### src/rtl/cpu_clock_ctrl.sv
// cpu_clock_ctrl
//   Execution-rate controller for the pipelined CPU. Produces a registered,
//   single-cycle step enable in one of four modes: slow run, fast run,
//   debounced push-button single-step, and halt. It also counts every step
//   pulse it issues, for the seven-segment display.
//
// Ports
//   clkIn        : the single clock; all state changes on its rising edge
//   resetIn      : synchronous, active-high reset
//   modeIn       : 00 slow run, 01 fast run, 10 single-step, 11 halt
//   stepBtnIn    : raw asynchronous push-button, high = pressed
//   cpuEnOut     : registered one-cycle CPU step enable
//   stepCountOut : number of cpuEnOut pulses since reset (wraps)
//   modeOut      : registered copy of the active mode
module cpu_clock_ctrl #(
  parameter int unsigned DIV_FAST_LOG2   = 23,
  parameter int unsigned DIV_SLOW_LOG2   = 25,
  parameter int unsigned DEBOUNCE_CYCLES = 1000000
) (
  input  logic        clkIn,
  input  logic        resetIn,
  input  logic [1:0]  modeIn,
  input  logic        stepBtnIn,
  output logic        cpuEnOut,
  output logic [31:0] stepCountOut,
  output logic [1:0]  modeOut
);

  localparam int unsigned DB_W = $clog2(DEBOUNCE_CYCLES);
  localparam logic [DB_W-1:0] DB_LAST = DB_W'(DEBOUNCE_CYCLES - 1);
  localparam logic [DB_W-1:0] DB_ONE = DB_W'(1);
  localparam logic [DIV_SLOW_LOG2-1:0] DIV_ONE = DIV_SLOW_LOG2'(1);

  // The mode register doubles as the FSM state.
  typedef enum logic [1:0] {
    RUN_SLOW = 2'b00,
    RUN_FAST = 2'b01,
    STEP     = 2'b10,
    HALT     = 2'b11
  } mode_t;

  mode_t                    mode_reg;
  mode_t                    mode_next;
  logic [DIV_SLOW_LOG2-1:0] div_cnt;
  logic [DIV_SLOW_LOG2-1:0] div_next;
  logic                     tick;
  logic                     en_next;

  logic                     sync1;
  logic                     sync2;
  logic                     db_level;
  logic                     db_prev;
  logic [DB_W-1:0]          db_cnt;
  logic                     step_req;

  // ---------------------------------------------------------------------
  // State register: mode, divider and the registered step enable.
  // NOTE: sequential state uses non-blocking assignments so every flop
  // samples pre-edge values regardless of statement order.
  // ---------------------------------------------------------------------
  always_ff @(posedge clkIn) begin
    if (resetIn) begin
      mode_reg <= RUN_SLOW;
      div_cnt  <= '0;
      cpuEnOut <= 1'b0;
    end else begin
      mode_reg <= mode_next;
      div_cnt  <= div_next;
      cpuEnOut <= en_next;
    end
  end

  // ---------------------------------------------------------------------
  // Next-state and output decode. The pulse is judged against the current
  // mode_reg, so a mode change landing on a tick or step request is decided
  // by the mode being left.
  // NOTE: every output of this block gets a default first, so no path can
  // leave a signal unassigned and infer a latch.
  // ---------------------------------------------------------------------
  always_comb begin
    mode_next = mode_t'(modeIn);
    div_next  = div_cnt + DIV_ONE;
    tick      = 1'b0;
    en_next   = 1'b0;

    // Any mode change restarts the period; the divider idles outside run.
    if ((mode_next != mode_reg) || (mode_reg == STEP) || (mode_reg == HALT)) begin
      div_next = '0;
    end

    unique case (mode_reg)
      RUN_SLOW: begin
        tick    = &div_cnt;
        en_next = tick;
      end
      RUN_FAST: begin
        tick    = &div_cnt[DIV_FAST_LOG2-1:0];
        en_next = tick;
      end
      STEP: begin
        // A request arriving in any other mode is simply dropped.
        en_next = step_req;
      end
      HALT: begin
        en_next = 1'b0;
      end
      default: begin
        en_next = 1'b0;
      end
    endcase
  end

  // ---------------------------------------------------------------------
  // Button path: two-flop synchronizer, then a level debouncer that only
  // accepts a new level after DEBOUNCE_CYCLES consecutive disagreeing
  // samples. It runs in every mode so a press is never half-counted across
  // a mode change.
  // ---------------------------------------------------------------------
  always_ff @(posedge clkIn) begin
    if (resetIn) begin
      sync1    <= 1'b0;
      sync2    <= 1'b0;
      db_level <= 1'b0;
      db_prev  <= 1'b0;
      db_cnt   <= '0;
    end else begin
      sync1   <= stepBtnIn;
      sync2   <= sync1;
      db_prev <= db_level;
      if (sync2 == db_level) begin
        db_cnt <= '0;
      end else if (db_cnt == DB_LAST) begin
        db_level <= ~db_level;
        db_cnt   <= '0;
      end else begin
        db_cnt <= db_cnt + DB_ONE;
      end
    end
  end

  // Rising edge of the accepted level only; releases never request a step.
  assign step_req = db_level & ~db_prev;

  // ---------------------------------------------------------------------
  // Step counter: counts the pulse one cycle after it is issued.
  // ---------------------------------------------------------------------
  always_ff @(posedge clkIn) begin
    if (resetIn) begin
      stepCountOut <= 32'd0;
    end else if (cpuEnOut) begin
      stepCountOut <= stepCountOut + 32'd1;
    end
  end

  assign modeOut = mode_reg;

endmodule

### config.mk
export PLATFORM = asap7
export DESIGN_NAME = cpu_clock_ctrl
export DESIGN_NICKNAME = d
export VERILOG_FILES = /design/src/rtl/cpu_clock_ctrl.sv
export SDC_FILE = /design/constraint.sdc
export NUM_CORES = 1
export LEC_CHECK = 0
export BUFFER_PORTS_ARGS = -buffer_cell BUFx2_ASAP7_75t_R
export CELL_PAD_IN_SITES_DETAIL_PLACEMENT = 0
export CELL_PAD_IN_SITES_GLOBAL_PLACEMENT = 1
export CORE_AREA = 1 1 11.8 12
export CORNER = BC
export DETAILED_ROUTE_END_ITERATION = 8
export DIE_AREA = 0 0 12.8 13
export GPL_TIMING_DRIVEN = 0
export PLACE_DENSITY = 0.77
export SLEW_MARGIN = 0
export SYNTH_ARGS = -nofsm -noshare
export SYNTH_HDL_FRONTEND = slang
export SYNTH_SLANG_ARGS = --single-unit
### constraint.sdc
# times in ps, capacitances in fF
create_clock -name clkIn -period 280 [get_ports clkIn]
set_clock_uncertainty 5 [all_clocks]
set_input_delay 14 -clock clkIn [delete_from_list [all_inputs] [get_ports clkIn]]
set_output_delay 14 -clock clkIn [all_outputs]
set_load 1 [all_outputs]
Word level (Yosys, flattened, before mapping):

Index checks and enable logic that the tools add are counted.

* bitwise logic cells: 4
* eq/ne operators: 6
* add/sub/neg operators: 3
* reduce and logical (&&, ||, !) cells: 8
* muxes and demuxes: 1

Operator list (count)
* $add A32 B1 Y32 const B: 1
* $add A25 B1 Y25 const B: 1
* $reduce_and A25 Y1: 1
* $reduce_and A23 Y1: 1
* $add A20 B1 Y20 const B: 1
* $eq A20 B20 Y1 const B: 1
* $eq A2 B2 Y1 const B: 2
* $pmux W1 S4: 1
* $not A1 Y1: 3
* $reduce_or A3 Y1: 1
* $eq A2 B1 Y1 const B: 1
* $logic_not A2 Y1: 1
* $logic_or A1 B1 Y1: 2
* $ne A2 B2 Y1: 1
* $reduce_and A2 Y1: 1
* $reduce_or A2 Y1: 1
* $and A1 B1 Y1: 1
* $eq A1 B1 Y1: 1

* output and inout port bits: 35
* flip-flop bits (word level): 84

Depth between registers and ports, before layout:

Gate-level depths: netlist (run 1).

* word-level depth: 4
* depth in mapped cells: 7
* gate-level depth less buffers: 5

Worst setup path after synthesis (run 1):

OpenSTA, ideal clock, no wires.

* path type: register -> register
* start point: register div_cnt[0]
* end point: register div_cnt[19]
* setup slack: 50.4 ps
* period minus slack after synthesis: 229.6 ps
* data required time: 260.1 ps
* buffers on the path: 2
* stages on the path, launching flop included: 8
* arrival: 209.7 ps
* path through: DFFHQNx1 > OR5x1 > BUFx3 > OR4x1 > BUFx6f > OR3x1 > XOR2x2 > AND2x4

* longest elaborated chain between the ends: 1

RTL lines
* from (decl): line 44 `logic [DIV_SLOW_LOG2-1:0] div_cnt;`
* from (signal assigned): line 68 `div_cnt <= div_next;`
* $add A25 B1 Y25: line 82 `div_next = div_cnt + DIV_ONE;`

No other way between the ends.
A chain may end at the register's enable or synchronous reset.

Worst setup path in the final report (run 1):

Ends and elaborated chain as after synthesis.

==> results of run 1 <==
through the flow:
step,cells,utilization [%],instance area (sq um),hold WS (ps),total power [uW]
finish,541,52.8,61.3,9.01,833
detailed placement,512,50.0,58.1,24.2,487
floorplan,394,-,53.0,11.2,483
global route,541,52.8,61.3,6.35,853
CTS,541,52.8,61.3,6.86,840
global placement,512,50.0,58.1,24.3,487
registers in the layout, summed over array words and instances, names as in the netlist:
register and flops:
stepCountOut 32, div_cnt 25, db_cnt 20, modeOut 2, cpuEnOut 1, db_level 1
db_prev 1, sync1 1, sync2 1
power breakdown:
group	switching, uW	internal, uW	leakage, uW
clock network	153	207	0.00196
registers	1.61	451	0.0138
logic	11.1	9.55	0.0222
total	166	667	0.0380
path summary, 6_finish.rpt:
check,from,to,slack [ps],cells after the start
max reg2reg,div_cnt[0],div_cnt[19],44,7
min reg2reg,sync1,sync2,29,1
max,div_cnt[0],div_cnt[19],44,7
min,stepBtnIn,sync1,9,5
layer usage:
metal | vias up | global-route usage [%] | part of all wire [%]
M7 | - | 0 | 0
M6 | 0 | 0 | 0
M5 | 0 | 3.21 | 4.3
M4 | 35 | 1.87 | 5.6
M3 | 106 | 11.7 | 45
M2 | 1806 | 14.5 | 45
M1 | 1449 | - | -
repair_timing:
item | CTS | global route
hold buffers | 13 | 0
endpoints found under the setup margin | 0 | 0
endpoints found under the hold margin | 8 | 0
Yosys cell counts:
cell      instances
OA211x2           5
XNOR2x2           4
XOR2x2           12
AND3x1           49
OR3x1            29
INVx1            46
BUFx4f            1
NAND2x1          28
BUFx3             3
AO21x1            5
OR4x1            22
AND4x1            4
AND2x4            1
OR2x2            13
AOI211x1          2
DFFHQNx1         84
BUFx2            10
OR5x1             7
OAI21x1          23
AOI21x1           5
OA21x2            2
XNOR2x1           3
BUFx6f            2
NAND3x1           1
NOR2x1            8
AND2x2           23
AND5x1            2
worst max-delay path: cells and delay by family, from the launching register on:
| kind | cells | cell delay, ps |
|---|---|---|
| AND/OR/NAND/NOR | 4 | 107 |
| flip-flops | 1 | 50 |
| buffers and inverters | 2 | 38 |
| XOR/XNOR | 1 | 28 |
final cells by class:
type	instances	area, sq um	share of cell area (%)
timing repair buffer	51	3.72	6.07
inverter	46	2.01	3.28
clock inverter	1	0.0729	0.119
sequential	84	24.5	40.0
multi-input combinational	248	25.1	40.9
buffer	16	1.40	2.28
tap	80	2.33	3.81
clock buffer	15	2.20	3.59
cells in the final DEF (no fill, tap or decap):
cell	count
AND3x1	49
NAND3x1	1
INVx3	1
OR2x2	13
BUFx2	63
AOI21x1	5
AND4x1	4
XNOR2x2	4
INVx1	46
OAI21x1	23
XOR2x2	12
BUFx4f	1
BUFx12	3
DFFHQNx1	84
OR5x1	7
XNOR2x1	3
BUFx4	9
OA211x2	5
BUFx24	1
NAND2x1	28
AND5x1	2
AOI211x1	2
AND2x2	23
OA21x2	2
AND2x4	1
BUFx6f	2
OR3x1	29
AO21x1	5
NOR2x1	8
BUFx3	3
OR4x1	22
logic make-up after synthesis:
logic type	after synthesis	synth area share, %
AOI/OAI and AO/OA	42	9.14
DFF	84	46.2
xor gates and xnor gates	19	5.84
and+or+nand+nor	187	32.3
buffers and inverters	62	6.44
==> flow_metrics.env, run 1 <==
export IMPL_status="completed"
export IMPL_worstPathMaxFanout=10
export IMPL_drt_iter0_drc=32
export IMPL_m2_length_um=363
export IMPL_syn_area_sq_um=53.0
export IMPL_dp_slack_ps=40.2
export IMPL_ys_types=27
export IMPL_tightestPinTransition_ps=60.9
export IMPL_postSynthNetCount=399
export IMPL_ctsResizeCount=0
export IMPL_ios=40
export IMPL_wire_per_inst_um=1.51
export IMPL_clock_path_buffers=2
export IMPL_ctsRootBufferMaster="BUFx4"
export IMPL_postCtsSetupBuffers=0
export IMPL_vias=3396
export IMPL_peakVddDrop_mv=7.50
export IMPL_grt_use_total_pct=6.35
export IMPL_drt_pass1_iterations=2
export IMPL_diodes=0
export IMPL_rows=40
export IMPL_critPathLaunchType="register"
export IMPL_grt_pass1_wl_um=1380
export IMPL_fmax_mhz=4230
export IMPL_critPathKind="register to register"
export IMPL_grt_start_max_net_pins=14
export IMPL_via_per_inst=6.28
export IMPL_place_hpwl_um=591
export IMPL_ant_nets=0
export IMPL_grt_remaining_overflow=0
export IMPL_coreArea_sq_um=116
export IMPL_cts_sinks=84
export IMPL_crit_chain="OR5x1, BUFx3, OR4x1, BUFx6f, OR3x1, XOR2x2, AND2x4"
export IMPL_numPortBuffers=38
export IMPL_wl_m4_um=46
export IMPL_syn_inst=394
export IMPL_rsz0062_at_grt="no"
export IMPL_drv_slew=0
export IMPL_avgSynthCellArea_sq_um=0.134
export IMPL_numCtsBuffers=9
export IMPL_synth_area_top_cells="DFFHQNx1 46%, AND3x1 8.1%, OAI21x1 5.1%"
export IMPL_synth_warnings=1
export IMPL_cp_end_kind="register"
export IMPL_arrival_ps=273
export IMPL_clk_latency_ps=48
export IMPL_period_needed_ps=236
export IMPL_drc_errors=0
export IMPL_cap_viol_max_count=0
export IMPL_gp_congestion=0.520
export IMPL_relSlewSlack_pct=81.0
export IMPL_required_ps=317
export IMPL_die_w_um=12.8
export IMPL_pwr_density_cell_nw_per_um2=13600
export IMPL_clk_pin_slew_ps=18
export IMPL_setup_viol=0
export IMPL_cpPeakStageDelay_ps=50
export IMPL_nets=461
export IMPL_fillerInstances=604
export IMPL_synth_area_leader_cell="DFFHQNx1"
export IMPL_period_share_pct=84.4
export IMPL_cts_tree="done"
export IMPL_layout_setup_ws_ps=43.8
export IMPL_cp_slowest_cell="DFFHQNx1"
export IMPL_drt_total_wl_um=815
export IMPL_ys_seq_area_share_pct=46.2
export IMPL_yosys_area_top_type_share_pct=46.2
export IMPL_routed_wl_m3_um=370
export IMPL_p_leak_uw=0.0380
export IMPL_synth_seq_cells=84
export IMPL_tns_ps=0
export IMPL_first_global_vias=3264
export IMPL_layout_drive_gt1_share_pct=31.0
export IMPL_syn_to_final_growth_pct=15.7
export IMPL_initial_core_util_pct=45.6
export IMPL_die_area_sq_um=166
export IMPL_finalHoldViolCount=0
export IMPL_htree_levels=3
export IMPL_die_y_um=13
export IMPL_holdCritPathClass="primary input to register"
Power figures use the tool's default switching activity.
==> run 2: changes to the inputs <==
Clock period 280 ps to 220 ps, I/O delays scaled along.
==> run 2 against run 1 <==
  * Via count increased by 3.9%
  * Critical path type unchanged
  * Highest routed layer unchanged
  * Clock power increased by 18%
  * Final cell count increased by 3.3%
  * Fmax increased by 9.1%
  * Worst setup slack got worse by 40 ps
  * Critical endpoint is now stepCountOut[11]
==> flow_metrics.env, run 2 (synthesis gave the netlist of run 1 again) <==
export IMPL_pwr_density_cell_nw_per_um2=16300
export IMPL_arrival_ps=252
export IMPL_switching_power_uw=235
export IMPL_via_per_inst=6.31
export IMPL_r2r_end="stepCountOut[11]"
export IMPL_rows=40
export IMPL_largest_register_ffs=32
export IMPL_p_comb_share_pct=2.7
export IMPL_period_share_pct=98.4
export IMPL_status="completed"
export IMPL_cp_end_kind="register"
export IMPL_critPathLaunchType="register"
export IMPL_drt_iter0_drc=123
export IMPL_critPathLaunch="cpuEnOut"
export IMPL_cp_depth=5
export IMPL_routed_wl_m3_um=408
export IMPL_setup_viol=0
export IMPL_path_delay_family="simple AND/OR/NAND/NOR gates"
export IMPL_p_int_uw=791
export IMPL_place_hpwl_um=593
export IMPL_cpPeakStageDelay_ps=54
export IMPL_dp_cells=512
export IMPL_reg2regPathDepth=5
export IMPL_holdCritPathClass="primary input to register"
export IMPL_wl_m4_um=41
export IMPL_drc_errors=0
export IMPL_rsz0062_at_grt="no"
export IMPL_coreArea_sq_um=116
export IMPL_reg2reg_setup_slack_ps=4
export IMPL_pwr_share_clk_pct=41.3
export IMPL_tightestPinTransition_ps=61.9
export IMPL_post_route_util_pct=54.3
export IMPL_grt_start_max_net_pins=16
export IMPL_fmax_mhz=4620
export IMPL_ctsRootBufferMaster="BUFx4"
export IMPL_diodes=0
export IMPL_m2_length_um=371
export IMPL_pwr_share_seq_pct=55.9
export IMPL_peakVddDrop_mv=5.84
export IMPL_reg2reg_from="cpuEnOut"
export IMPL_cap_viol_max_count=0
export IMPL_relSlewSlack_pct=80.7
export IMPL_gp_congestion=0.528
export IMPL_layout_drive_gt1_share_pct=34.7
export IMPL_nets=479
export IMPL_crit_top_cell="OR5x1"
export IMPL_power_switching_share_pct=22.9
export IMPL_finalHoldViolCount=0
export IMPL_required_ps=256
export IMPL_critPathBufInv=0
export IMPL_ant_nets=0
export IMPL_die_w_um=12.8
export IMPL_period_needed_ps=216
export IMPL_mostFrequentLayoutCells="81 x DFFHQNx1, 59 x BUFx2, 49 x AND3x1, 46 x INVx1, 29 x OR3x1"
export IMPL_first_global_vias=3351
export IMPL_tns_ps=0
export IMPL_drv_slew=0
export IMPL_grt_remaining_overflow=0
export IMPL_numCtsBuffers=9
export IMPL_grt_pass1_wl_um=1430
export IMPL_largest_register="stepCountOut"
export IMPL_layout_setup_ws_ps=3.52
export IMPL_critPathKind="register to register"
export IMPL_syn_to_final_growth_pct=18.9
export IMPL_cts_tree="done"
export IMPL_htree_levels=3
export IMPL_cp_slowest_cell="DFFHQNx2"
export IMPL_die_area_sq_um=166
export IMPL_initial_core_util_pct=45.6
export IMPL_reg_largest_list="stepCountOut: 32 flops, div_cnt: 25 flops, db_cnt: 20 flops"
export IMPL_grt_use_total_pct=6.52
export IMPL_stdcell_count=559
export IMPL_crit_end="stepCountOut[11]"
export IMPL_clock_path_buffers=2
export IMPL_drt_pass1_iterations=4
export IMPL_crit_chain="OR5x1, OR4x2, OR5x1, NAND2x1, AND3x1"
export IMPL_cts_sinks=84
export IMPL_worstPathMaxFanout=7
export IMPL_layout_commonest_cell="DFFHQNx1"
export IMPL_wire_per_inst_um=1.53
export IMPL_dp_slack_ps=-19.5
export IMPL_clk_latency_ps=48
export IMPL_die_y_um=13
export IMPL_vias=3528
export IMPL_numPortBuffers=38
export IMPL_p_leak_uw=0.0410
export IMPL_ios=40
export IMPL_clk_pin_slew_ps=21
export IMPL_drt_total_wl_um=854
## run 2: changes by cell type in the layout (fill, tap and decap cells not counted), sizes merged
cell / previous run / this run
CKINVDC: 0 / 1
INV: 47 / 50
BUF: 82 / 96
## run 2: worst reg2reg max path: cells and delay by family, from the launching register on
family	cells	stage delay, ps
flops	1	54
simple gates	5	150
## run 2: how the worst min path moves through the flow
stage,startpoint,end,slack [ps],cells after the start
after global placement,stepBtnIn,sync1,21,2
after CTS,stepBtnIn,sync1,2,5
after global routing,stepBtnIn,sync1,2,5
final,stepBtnIn,sync1,5,5
after floorplan,stepBtnIn,sync1,8,1
after detailed placement,stepBtnIn,sync1,21,2
## run 2: final cells by class
type / count / area, sq um
Fill cell: 645 / 53.1
Multi-Input combinational cell: 248 / 25.1
Sequential cell: 84 / 24.5
Timing Repair Buffer: 70 / 5.39
Tap cell: 80 / 2.33
Inverter: 46 / 2.01
Clock buffer: 11 / 1.59
Buffer: 15 / 1.36
Clock inverter: 5 / 0.671
## run 2: through the flow
stage	cell area [sq um]	hold slack [ps]	total power [uW]
2_1_floorplan	53.0	8.15	615
3_3_place_gp	58.1	21.4	620
5_1_grt	63.0	2.22	1050
4_1_cts	62.5	2.21	1030
3_5_place_dp	58.1	21.4	620
6_report	63.0	4.71	1030
## run 2: power by group through the flow
| stage | registers (uW) | logic (uW) | clock network, uW |
|---|---|---|---|
| final | 574 | 28.0 | 424 |
| after global placement | 598 | 21.9 | 0 |
| after CTS | 574 | 28.2 | 431 |
| after detailed placement | 598 | 22.0 | 0 |
| after floorplan | 598 | 16.6 | 0 |
| after global routing | 574 | 29.7 | 449 |
## run 2: repair_timing
action                                 4_1_cts  5_1_grt
endpoints found under the hold margin        8        0
pin swaps                                    9        8
hold buffers                                12        0
gates resized for setup                      4        3
setup buffers                               14        6
gates cloned                                 0        0
setup endpoints to repair                   14        8
## run 2: per-layer routing
| metal | part of all wire [%] | track usage [%] |
|---|---|---|
| M2 | 43 | 14.7 |
| M3 | 48 | 12.5 |
| M4 | 4.8 | 1.91 |
| M5 | 3.9 | 2.89 |
| M6 | 0 | 0 |
| M7 | 0 | 0 |
==> run 3: changes to the inputs <==
Clock period 220 ps to 240 ps, I/O delays scaled along.
==> run 3 against run 2 <==
  * Routed wire length shrank 4.3%
  * Critical path depth grew 1
  * Sequential power shrank 8.0%
  * Via count shrank 3.9%
  * First-iteration DRC count shrank 67%
  * Final cell count shrank 2.7%
  * Critical path type unchanged
  * Critical endpoint is now db_cnt[17]
  * Largest cell class unchanged
==> flow_metrics.env, run 3 (synthesis gave the netlist of run 1 again) <==
export IMPL_status="completed"
export IMPL_finalHoldViolCount=0
export IMPL_design_area_sq_um=61.6
export IMPL_multi_input_area_sq_um=25.1
export IMPL_tns_ps=0
export IMPL_first_global_vias=3264
export IMPL_htree_levels=3
export IMPL_layout_commonest_cell="DFFHQNx1"
export IMPL_critPathLaunchType="register"
export IMPL_grt_busiest_layer="M2"
export IMPL_rsz0062_at_grt="no"
export IMPL_period_needed_ps=233
export IMPL_post_route_util_pct=53.1
export IMPL_rows=40
export IMPL_reg_largest_list="stepCountOut: 32 flops, div_cnt: 25 flops, db_cnt: 20 flops"
export IMPL_grt_use_total_pct=6.35
export IMPL_wire_per_inst_um=1.50
export IMPL_ctsRootBufferMaster="BUFx4"
export IMPL_relSlewSlack_pct=80.9
export IMPL_nets=464
export IMPL_clk_pin_slew_ps=19
export IMPL_tightestPinTransition_ps=61.0
export IMPL_pwr_density_cell_nw_per_um2=15800
export IMPL_crit_top_cell="OR4x1"
export IMPL_largest_register="stepCountOut"
export IMPL_required_ps=276
export IMPL_grt_pass1_wl_um=1380
export IMPL_diodes=0
export IMPL_drt_total_wl_um=817
export IMPL_totalPowerFinal_uw=973
export IMPL_gp_congestion=0.520
export IMPL_coreArea_sq_um=116
export IMPL_mostFrequentLayoutCells="83 x DFFHQNx1, 63 x BUFx2, 49 x AND3x1, 46 x INVx1, 29 x OR3x1"
export IMPL_fillerInstances=606
export IMPL_peakVddDrop_mv=8.77
export IMPL_p_leak_uw=0.0385
export IMPL_arrival_ps=269
export IMPL_syn_to_final_growth_pct=16.2
export IMPL_via_per_inst=6.24
export IMPL_cap_viol_max_count=0
export IMPL_ios=40
export IMPL_globalRoutem2Util_pct=14.5
export IMPL_ant_nets=0
export IMPL_grt_remaining_overflow=0
export IMPL_setup_viol=0
export IMPL_use_m4_pct=1.87
export IMPL_cts_tree="done"
export IMPL_die_w_um=12.8
export IMPL_cp_slowest_cell="DFFHQNx1"
export IMPL_placed_area_sq_um=58.1
export IMPL_critPathKind="register to register"
export IMPL_die_y_um=13
export IMPL_numPortBuffers=38
export IMPL_fmax_mhz=4300
export IMPL_grt_start_max_net_pins=14
export IMPL_drt_iter0_drc=40
export IMPL_largest_register_ffs=32
export IMPL_cts_sinks=84
export IMPL_layout_drive_gt1_share_pct=31.7
export IMPL_drv_slew=0
export IMPL_seqCellArea_sq_um=24.5
export IMPL_period_share_pct=96.9
export IMPL_drc_errors=0
export IMPL_place_hpwl_um=591
export IMPL_gr_usage_m3_pct=11.7
export IMPL_cp_end_kind="register"
export IMPL_cpPeakStageDelay_ps=49
export IMPL_die_area_sq_um=166
export IMPL_clock_path_buffers=2
export IMPL_initial_core_util_pct=45.6
export IMPL_holdCritPathClass="primary input to register"
export IMPL_clk_latency_ps=48
export IMPL_drt_pass1_iterations=2
export IMPL_crit_chain="OR5x1, BUFx3, OR4x1, OR4x1, XOR2x2, AND2x2"
export IMPL_worstPathMaxFanout=8
export IMPL_vias=3392
export IMPL_hold_slack_ps=6.89
export IMPL_numCtsBuffers=9
[run 3: through the flow]
step                cells  setup WS [ps]
finish                544           7.34
global route          544          0.171
CTS                   541           4.39
detailed placement    512          0.182
global placement      512           1.69
floorplan             394           10.4
[run 3: layout make-up]
class                   count  share of cell area [%]
clock buffers              15                    3.58
clock inverters             1                   0.118
multi-input cells         248                    40.7
well taps                  80                    3.79
plain buffers              16                    2.27
repair buffers             54                    6.46
inverters                  46                    3.27
flip-flops and latches     84                    39.8
[run 3: final timing paths]
path	cells past startpoint	slack (ps)	start	end
setup / recovery	6	7	db_cnt[0]	db_cnt[17]
hold reg to reg	1	29	sync1	sync2
setup reg to reg	6	7	db_cnt[0]	db_cnt[17]
hold / removal	5	7	resetIn	stepCountOut[27]
[run 3: routing by layer]
metal	vias to the layer above	part of all wire, %	wire length [um]
M1	1455	-	-
M2	1799	44	362
M3	102	46	372
M4	36	5.8	47
M5	0	4.3	35
M6	0	0	0
M7	-	0	0
[run 3: report_power, final]
| group | total (uW) | internal (uW) | switching, uW |
|---|---|---|---|
| clock | 420 | 241 | 178 |
| combinational | 25.2 | 11.9 | 13.2 |
| sequential | 528 | 526 | 1.70 |
| total | 973 | 780 | 193 |
[run 3: critical path, delay by kind of cell, from the launching register on]
family        cells  cell delay, ps
xor+xnor          1              27
buf+inv           1              19
flops             1              49
simple gates      4             124
[run 3: timing repair]
action                     4_1_cts  5_1_grt
setup endpoints to repair        0        1
gates resized for setup          0        1
hold buffers                    13        0
setup buffers                    0        3
hold endpoints to repair         8        0
